[config.mk]
export PLATFORM = asap7
export DESIGN_NAME = decode_stage
export DESIGN_NICKNAME = d
export VERILOG_FILES = /design/src/rtl/mips_pkg.sv /design/src/rtl/reg_file.sv /design/src/rtl/decode_stage.sv
export SDC_FILE = /design/constraint.sdc
export NUM_CORES = 2
export LEC_CHECK = 0
export BUFFER_PORTS_ARGS = -buffer_cell BUFx2_ASAP7_75t_R
export CORE_ASPECT_RATIO = 0.8
export CORE_UTILIZATION = 40
export CORNER = TC
export CTS_BUF_LIST = BUFx4_ASAP7_75t_R BUFx8_ASAP7_75t_R BUFx16f_ASAP7_75t_R
export DETAILED_ROUTE_END_ITERATION = 8
export PLACE_DENSITY = 0.61
export SLEW_MARGIN = 5
export SYNTH_ARGS = -nofsm -noshare
export SYNTH_HDL_FRONTEND = slang
export SYNTH_SLANG_ARGS = --single-unit
[constraint.sdc]
# times in ps, capacitances in fF
create_clock -name clk -period 10030 [get_ports clk]
set_input_delay 1003 -clock clk [delete_from_list [all_inputs] [get_ports clk]]
set_output_delay 1003 -clock clk [all_outputs]
set_load 2 [all_outputs]
[src/rtl/mips_pkg.sv]
// Shared MIPS decode constants: opcodes, instruction field positions and
// the link register index used by JAL.
package mips_pkg;

    // Major opcodes (instruction bits 31:26)
    localparam logic [5:0] OP_RTYPE = 6'h00;
    localparam logic [5:0] OP_J     = 6'h02;
    localparam logic [5:0] OP_JAL   = 6'h03;
    localparam logic [5:0] OP_BEQ   = 6'h04;
    localparam logic [5:0] OP_BNE   = 6'h05;
    localparam logic [5:0] OP_ANDI  = 6'h0C;
    localparam logic [5:0] OP_ORI   = 6'h0D;
    localparam logic [5:0] OP_XORI  = 6'h0E;
    localparam logic [5:0] OP_LUI   = 6'h0F;
    localparam logic [5:0] OP_LW    = 6'h23;
    localparam logic [5:0] OP_SW    = 6'h2B;

    // Instruction field bit positions
    localparam int OP_MSB  = 31;
    localparam int OP_LSB  = 26;
    localparam int RS_MSB  = 25;
    localparam int RS_LSB  = 21;
    localparam int RT_MSB  = 20;
    localparam int RT_LSB  = 16;
    localparam int RD_MSB  = 15;
    localparam int RD_LSB  = 11;
    localparam int IMM_MSB = 15;
    localparam int TGT_MSB = 25;

    // Link register written by JAL
    localparam logic [4:0] REG_RA = 5'd31;

endpackage

[src/rtl/reg_file.sv]
// Two-read / one-write general purpose register file.
// Register 0 reads as zero and never stores; a write to the register being
// read in the same cycle is forwarded to the read port.
module reg_file #(
    parameter int DATA_W = 32,
    parameter int REG_AW = 5
) (
    input  logic              clk,
    input  logic              reset,
    input  logic [REG_AW-1:0] i_ra1,
    input  logic [REG_AW-1:0] i_ra2,
    output logic [DATA_W-1:0] o_rd1,
    output logic [DATA_W-1:0] o_rd2,
    input  logic              i_we,
    input  logic [REG_AW-1:0] i_wa,
    input  logic [DATA_W-1:0] i_wd
);

    localparam int NREG = 1 << REG_AW;

    logic [DATA_W-1:0] r_mem [0:NREG-1];
    logic              w_wr_ok;

    assign w_wr_ok = i_we && (i_wa != '0);

    // Storage: cleared on reset, written on the clock edge (never entry 0)
    always_ff @(posedge clk or posedge reset) begin
        if (reset) begin
            for (int i = 0; i < NREG; i++) r_mem[i] <= '0;
        end else if (w_wr_ok) begin
            r_mem[i_wa] <= i_wd;
        end
    end

    // Read ports with r0 hardwired and same-cycle write-through
    always_comb begin
        o_rd1 = r_mem[i_ra1];
        o_rd2 = r_mem[i_ra2];
        if (w_wr_ok && (i_wa == i_ra1)) o_rd1 = i_wd;
        if (w_wr_ok && (i_wa == i_ra2)) o_rd2 = i_wd;
        if (i_ra1 == '0) o_rd1 = '0;
        if (i_ra2 == '0) o_rd2 = '0;
    end

endmodule

[src/rtl/decode_stage.sv]
// MIPS instruction-decode stage: IF/ID register, register-file read,
// immediate/destination decode, ID/EX register and load-use stall request.
// Optional macro DECODE_BRANCH_EN adds early branch resolution from IF/ID
// (br_taken / br_target outputs).
module decode_stage #(
    parameter int         DATA_W = 32,
    parameter int         REG_AW = 5,
    parameter logic [5:0] OP_LW  = 6'h23
) (
    input  logic              clk,
    input  logic              reset,
    input  logic [DATA_W-1:0] if_ir,
    input  logic [DATA_W-1:0] if_npc,
    input  logic              if_valid,
    input  logic              flush,
    input  logic              wb_we,
    input  logic [REG_AW-1:0] wb_addr,
    input  logic [DATA_W-1:0] wb_data,
    output logic              stall_req,
    output logic              id_valid,
    output logic [DATA_W-1:0] id_npc,
    output logic [DATA_W-1:0] id_ir,
    output logic [DATA_W-1:0] id_a,
    output logic [DATA_W-1:0] id_b,
    output logic [DATA_W-1:0] id_imm,
    output logic [REG_AW-1:0] id_dest
`ifdef DECODE_BRANCH_EN
    ,
    output logic              br_taken,
    output logic [DATA_W-1:0] br_target
`endif
);

    import mips_pkg::*;

    logic [DATA_W-1:0] r_ifid_ir;
    logic [DATA_W-1:0] r_ifid_npc;
    logic              r_ifid_valid;

    logic [5:0]        w_op;
    logic [REG_AW-1:0] w_rs, w_rt, w_rd;
    logic [15:0]       w_imm16;
    logic [DATA_W-1:0] w_sext, w_jump, w_imm, w_a, w_b;
    logic [REG_AW-1:0] w_dest;
    logic              w_rt_src;
    logic [5:0]        w_id_op;

    assign w_op    = r_ifid_ir[OP_MSB:OP_LSB];
    assign w_rs    = r_ifid_ir[RS_MSB:RS_LSB];
    assign w_rt    = r_ifid_ir[RT_MSB:RT_LSB];
    assign w_rd    = r_ifid_ir[RD_MSB:RD_LSB];
    assign w_imm16 = r_ifid_ir[IMM_MSB:0];
    assign w_sext  = {{(DATA_W-16){w_imm16[15]}}, w_imm16};
    assign w_jump  = {r_ifid_npc[DATA_W-1:DATA_W-4], r_ifid_ir[TGT_MSB:0], 2'b00};

    reg_file #(.DATA_W(DATA_W), .REG_AW(REG_AW)) u_rf (
        .clk   (clk),
        .reset (reset),
        .i_ra1 (w_rs),
        .i_ra2 (w_rt),
        .o_rd1 (w_a),
        .o_rd2 (w_b),
        .i_we  (wb_we),
        .i_wa  (wb_addr),
        .i_wd  (wb_data)
    );

    // Immediate extension, destination register and whether rt is a source
    always_comb begin
        w_imm    = w_sext;
        w_dest   = '0;
        w_rt_src = 1'b0;
        case (w_op)
            OP_RTYPE: begin
                w_dest   = w_rd;
                w_rt_src = 1'b1;
            end
            OP_ANDI, OP_ORI, OP_XORI: begin
                w_imm  = {{(DATA_W-16){1'b0}}, w_imm16};
                w_dest = w_rt;
            end
            OP_LUI: begin
                w_imm  = {w_imm16, {(DATA_W-16){1'b0}}};
                w_dest = w_rt;
            end
            OP_J: w_imm = w_jump;
            OP_JAL: begin
                w_imm  = w_jump;
                w_dest = REG_RA;
            end
            OP_BEQ, OP_BNE, OP_SW: w_rt_src = 1'b1;
            default: begin
                // remaining ALU-immediate opcodes (0x08-0x0B) and loads write rt
                if ((w_op == OP_LW) || (w_op[5:3] == 3'b001)) w_dest = w_rt;
            end
        endcase
    end

    // Load-use hazard: the load in ID/EX writes a register the IF/ID
    // instruction reads; suppressed while a flush squashes both stages
    assign w_id_op   = id_ir[OP_MSB:OP_LSB];
    assign stall_req = !flush && id_valid && (w_id_op == OP_LW) && (id_dest != '0)
                       && r_ifid_valid
                       && ((id_dest == w_rs) || (w_rt_src && (id_dest == w_rt)));

    // IF/ID register: bubble on flush, hold on stall, else capture fetch
    always_ff @(posedge clk or posedge reset) begin
        if (reset) begin
            r_ifid_ir    <= '0;
            r_ifid_npc   <= '0;
            r_ifid_valid <= 1'b0;
        end else if (flush) begin
            r_ifid_ir    <= '0;
            r_ifid_npc   <= '0;
            r_ifid_valid <= 1'b0;
        end else if (!stall_req) begin
            r_ifid_ir    <= if_ir;
            r_ifid_npc   <= if_npc;
            r_ifid_valid <= if_valid;
        end
    end

    // ID/EX register: bubble on flush, stall or empty IF/ID, else decoded fields
    always_ff @(posedge clk or posedge reset) begin
        if (reset) begin
            id_valid <= 1'b0;
            id_npc   <= '0;
            id_ir    <= '0;
            id_a     <= '0;
            id_b     <= '0;
            id_imm   <= '0;
            id_dest  <= '0;
        end else if (flush || stall_req || !r_ifid_valid) begin
            id_valid <= 1'b0;
            id_npc   <= '0;
            id_ir    <= '0;
            id_a     <= '0;
            id_b     <= '0;
            id_imm   <= '0;
            id_dest  <= '0;
        end else begin
            id_valid <= 1'b1;
            id_npc   <= r_ifid_npc;
            id_ir    <= r_ifid_ir;
            id_a     <= w_a;
            id_b     <= w_b;
            id_imm   <= w_imm;
            id_dest  <= w_dest;
        end
    end

`ifdef DECODE_BRANCH_EN
    // Early branch/jump resolution from the IF/ID instruction
    always_comb begin
        br_taken  = 1'b0;
        br_target = r_ifid_npc + (w_sext << 2);
        case (w_op)
            OP_BEQ: br_taken = (w_a == w_b);
            OP_BNE: br_taken = (w_a != w_b);
            OP_J, OP_JAL: begin
                br_taken  = 1'b1;
                br_target = w_jump;
            end
            default: br_taken = 1'b0;
        endcase
        if (!r_ifid_valid || stall_req || flush) br_taken = 1'b0;
    end
`endif

endmodule

[After elaboration in Yosys (flattened, before gate mapping)]
Cells that the tools add are included.
Widths: inputs -> output; s select.
Cells by class
  order comparisons: 4
  bitwise logic cells: 3
  eq/ne operators: 17
  reductions and logical operators: 26
  multiplexer cells: 30
Operators by type and width (count)
  $bwmux 1024: 1
  $mux 32: 18
  $bmux 32 s5: 2
  $demux 32 s5: 1
  $pmux 32 s3: 1
  $eq 6x4->1 const B: 4
  $eq 5x5->1: 4
  $pmux 5 s4: 1
  $eq 6x6->1 const B: 3
  $ge 6x6->1 const B: 3
  $not 5->6: 3
  $eq 6x2->1 const B: 2
  $eq 6x3->1 const B: 2
  $reduce_or 4->1: 3
  $logic_and 1x1->1: 10
  $logic_not 5->1: 2
  $mux 5: 2
  $reduce_bool 5->1: 2
  $logic_not 6->1: 1
  $lt 6x1->1 const B: 1
  $logic_or 1x1->1: 4
  $mux 1: 4
  $eq 3x1->1 const B: 1
  $reduce_or 3->1: 1
  other kinds (3): 4
Storage, ports and cells
  output and inout port bits: 167
  register bits after elaboration: 1255

[Depth between registers and ports, before layout]
  depth after elaboration: 9
  depth in mapped cells: 11
  mapped depth without buffers: 8

[By module]
Synthesis repeated with hierarchy kept, for this count alone.
Second synthesis, totals
  cell total of the unflattened synthesis: 8173
  area, all modules: 1090.322 sq um
By module, submodules not included
  reg_file: cells each 7176, instances 1, area each 939.681 sq um, sequential area each 376.047 sq um
  decode_stage: cells each 997, instances 1, area each 150.641 sq um, sequential area each 87.567 sq um

[Worst setup path after synthesis]
OpenSTA, ideal clock, no wires.
  kind: in2out
  start point: in flush
  end point: out stall_req
  buffers on the path: 2
  stages: 7
  path slack: 7795.2 ps
  required time: 9027.0 ps
  arrival: 1231.8 ps
  cells stage by stage: OR2x2 -> OR5x1 -> OR5x1 -> AO21x2 -> INVx2 -> BUFx2 -> BUFx2
Between the ends
  word-level cells in the longest chain between the ends: 6
RTL lines
  start: declaration: RTL line decode_stage.sv:15  | input logic flush,
  $logic_not 1->1: RTL line decode_stage.sv:102  | assign stall_req = !flush && id_valid && (w_id_op == OP_LW) && (id_dest != '0)
  $logic_and 1x1->1 (3 in a row): RTL line decode_stage.sv:102
  $logic_and 1x1->1: RTL line decode_stage.sv:103  | && r_ifid_valid
  $logic_and 1x1->1: RTL line decode_stage.sv:104  | && ((id_dest == w_rs) || (w_rt_src && (id_dest == w_rt)));
  end: declaration: RTL line decode_stage.sv:19  | output logic stall_req,
No other way between the ends.

[Worst setup path in the final report]
Same ends and word-level chain as after synthesis.

==> impl_metrics.yaml <==
cells_and_area:
  nets: 9007
  drive_gt1_share_pct: 31.76
  diodes: 0
  final_util_pct: 43.02
  multi_input_comb_area_sq_um: 518.2
  stdcell_area_sq_um: 1148
  fill_cells: 13143
  area_growth_pct: 7.172
  seqCellArea_sq_um: 463.6
  fin_cells: 9470
floorplanning:
  die_y_um: 48.28
  coreArea_sq_um: 2668
  dieArea_sq_um: 2889
  boundaryPins: 273
  die_x_um: 59.85
  start_util_pct: 40.14
  rows: 171
timing:
  timing.slew.headroom_pct: -4.112
  tns_ps: 0
  hold_slack_ps: 52.19
  period_minus_slack_ps: 2277
  clock_skew_ps: 11.60
  worstMarginPinSlew_ps: 333.2
  min_period_over_period_pct: 22.71
  slew_viol_final: 15
  final_hold_viol_count: 0
  setup_viol: 0
  rsz0062_at_grt: "false"
  setup_ws_ps: 7753
  fmax_mhz: 439.1
synth:
  synth_compound_area_share_pct: 30.30
  ys_seq_elements: 1223
  yosys_warnings: 1
  synth_xor_xnor_area_share_pct: 0.2995
  synth_cells: 7964
  async_reset_ff_share_pct: 100.0
  synth_common_cells: "1237 x NAND2x1, 1223 x DFFASRHQNx1, 1116 x OA21x2"
  synth_flop_cell: "DFFASRHQNx1"
  synthAdderAreaFrac_pct: 0
  synth_cell_type_count: 42
  yosys.area_share.simple_pct: 17.78
  syn_avg_cell_area_sq_um: 0.1345
  synth_comb_area_leader: "compound AO/OA/AOI/OAI gates"
  synth_top_area_share_pct: 43.29
  yosysTopAreaCell: "DFFASRHQNx1"
  syn-cell-area_sq_um: 1071
  ys_seq_area_share_pct: 43.29
  synthTopCellsByArea: "DFFASRHQNx1 43%, OA21x2 11%, NAND2x1 10%"
  synth_most_common_cell: "NAND2x1"
clock_tree:
  insertion_delay_ps: 99
  cts.reportedPaths.clkPinSlew_ps: 21
  cts_made_buffers: 71
  cts-resized-gates: 0
  cts_setup_buffers: 0
  root_buffer: "BUFx16f"
  numClockSinks: 1223
  clockBufferDepth: 3
  cts_hold_buffers: 0
  cts_tree: "built"
  cts_max_level: 3
routing:
  wl_per_cell_um: 3.834
  drt_first_pass_iters: 6
  dr.first_iter.drc_count: 2386
  vias: 86569
  via_per_inst: 9.141
  drcViolationCount: 0
  finalWirelength_um: 36310
  dr_wl_m3_um: 16670
  dr_wl_m4_um: 6080
  wl_m2_um: 12610
  antenna_left: 0
global_routing:
  use_m4_pct: 5.542
  grt_use_m3_pct: 28.00
  grt.busiest_layer: "M2"
  grt_use_total_pct: 14.51
  grt_pass1_vias: 70443
  m2_usage_pct: 35.59
  overflow: 0
  grt_max_degree: 117
  grt_pass1_wl_um: 49780
worst_setup_path:
  end_kind: "output pin"
  cp_max_fo: 24
  path_class: "in2out"
  rrSetupSlack_ps: 9253
  cp_data_required_time_ps: 9027
  startpoint: "flush"
  worstPathArrival_ps: 1274
  startpoint_type: "input port"
  timing.rr.start: "r_ifid_ir[21]"
outcome:
  violations: "max-slew violations"
  outcome: "complete, but fails checks"
power_and_ir_drop:
  intPower_mw: 0.2895
  p_clk_share_pct: 26.6
  irDropWorstVdd_uv: 156.6
  swShare_pct: 32.04
  p_seq_share_pct: 42.1
  powerDensity_nw_per_um2: 372.2
  p_switching_mw: 0.1369
  finalPower_mw: 0.4272
  pwr-share-comb_pct: 31.3
  p_leak_nw: 798.4
placed_design:
  pre_cts_ws_ps: 7760
  dpl-instance-area_sq_um: 1117
  port-buffer-count: 272
  gp_congestion: 0.5873
  dp_hpwl_um: 21080
  dpl.cell_count: 9342
worst_hold_path:
  min_from: "r_ifid_npc[0]"
  hold_class: "reg2reg"
job:
  cap_violations: 0
[sequential cells by signal, indices dropped and copies added, names as in the netlist]
name	flops
id_ir	32
r_ifid_valid	1
r_ifid_ir	32
id_a	32
u_rf.r_mem	992
id_dest	5
id_npc	32
id_valid	1
r_ifid_npc	32
id_imm	32
id_b	32
[worst max-delay path, stage by stage]
cell and delay (ps):
BUFx2 18, OR2x2 30, OR5x1 48, OR5x1 50
AO21x2 30, INVx2 46, BUFx2 40
[layout make-up]
type	count	area share [%]
multi-input cells	5250	45.15
flip-flops and latches	1223	40.39
tie cells	1223	4.661
repair buffers	446	3.232
inverters	686	2.645
clock buffers	102	2.381
well taps	515	1.308
clock inverters	25	0.2312
[power groups by stage]
stage,combinational [mW],sequential (mW),clock (mW)
6_report,0.134,0.180,0.114
5_1_grt,0.139,0.181,0.118
4_1_cts,0.132,0.180,0.114
3_5_place_dp,0.131,0.182,0
3_3_place_gp,0.130,0.182,0
2_1_floorplan,0.118,0.189,0
[layer usage]
layer  vias up  share of wire, %
M7           -                 0
M6           0             0.033
M5          14               2.6
M4         633                17
M3        8389                46
M2       49807                35
M1       27726                 -
[cells by family after synthesis]
kind of cell	after synthesis
and+or+nand+nor	2162
DFF	1223
buffers and inverters	1490
AOI/OAI and AO/OA	3068
other	1
xor gates and xnor gates	20
[worst paths after layout]
check,endpoint,cells past startpoint
hold reg to reg,id_npc[0],1
min in group asynchronous,id_npc[2],2
setup / recovery,stall_req,7
max in group asynchronous,u_rf.r_mem[536],6
setup reg to reg,id_a[28],11
hold / removal,id_npc[0],1
[layout by cell type (no fill, tap or decap), types with 16 or more instances in the layout]
cell type,n
BUFx4,16
INVx1,674
OAI22x1,39
AO221x1,61
OR3x1,201
BUFx16f,73
AOI21x1,25
TIEHIx1,1223
AO21x1,923
BUFx3,146
NOR2x1,134
NAND2x1,1237
OR2x2,30
BUFx6f,25
AOI221x1,23
XOR2x2,18
OA22x2,38
OR4x1,33
OAI21x1,51
AOI22x1,43
AO22x1,27
OA21x2,1116
BUFx2,272
DFFASRHQNx1,1223
AOI211x1,18
OA211x2,664
AND3x1,138
AND2x2,360
(Power assumes the default switching activity.)
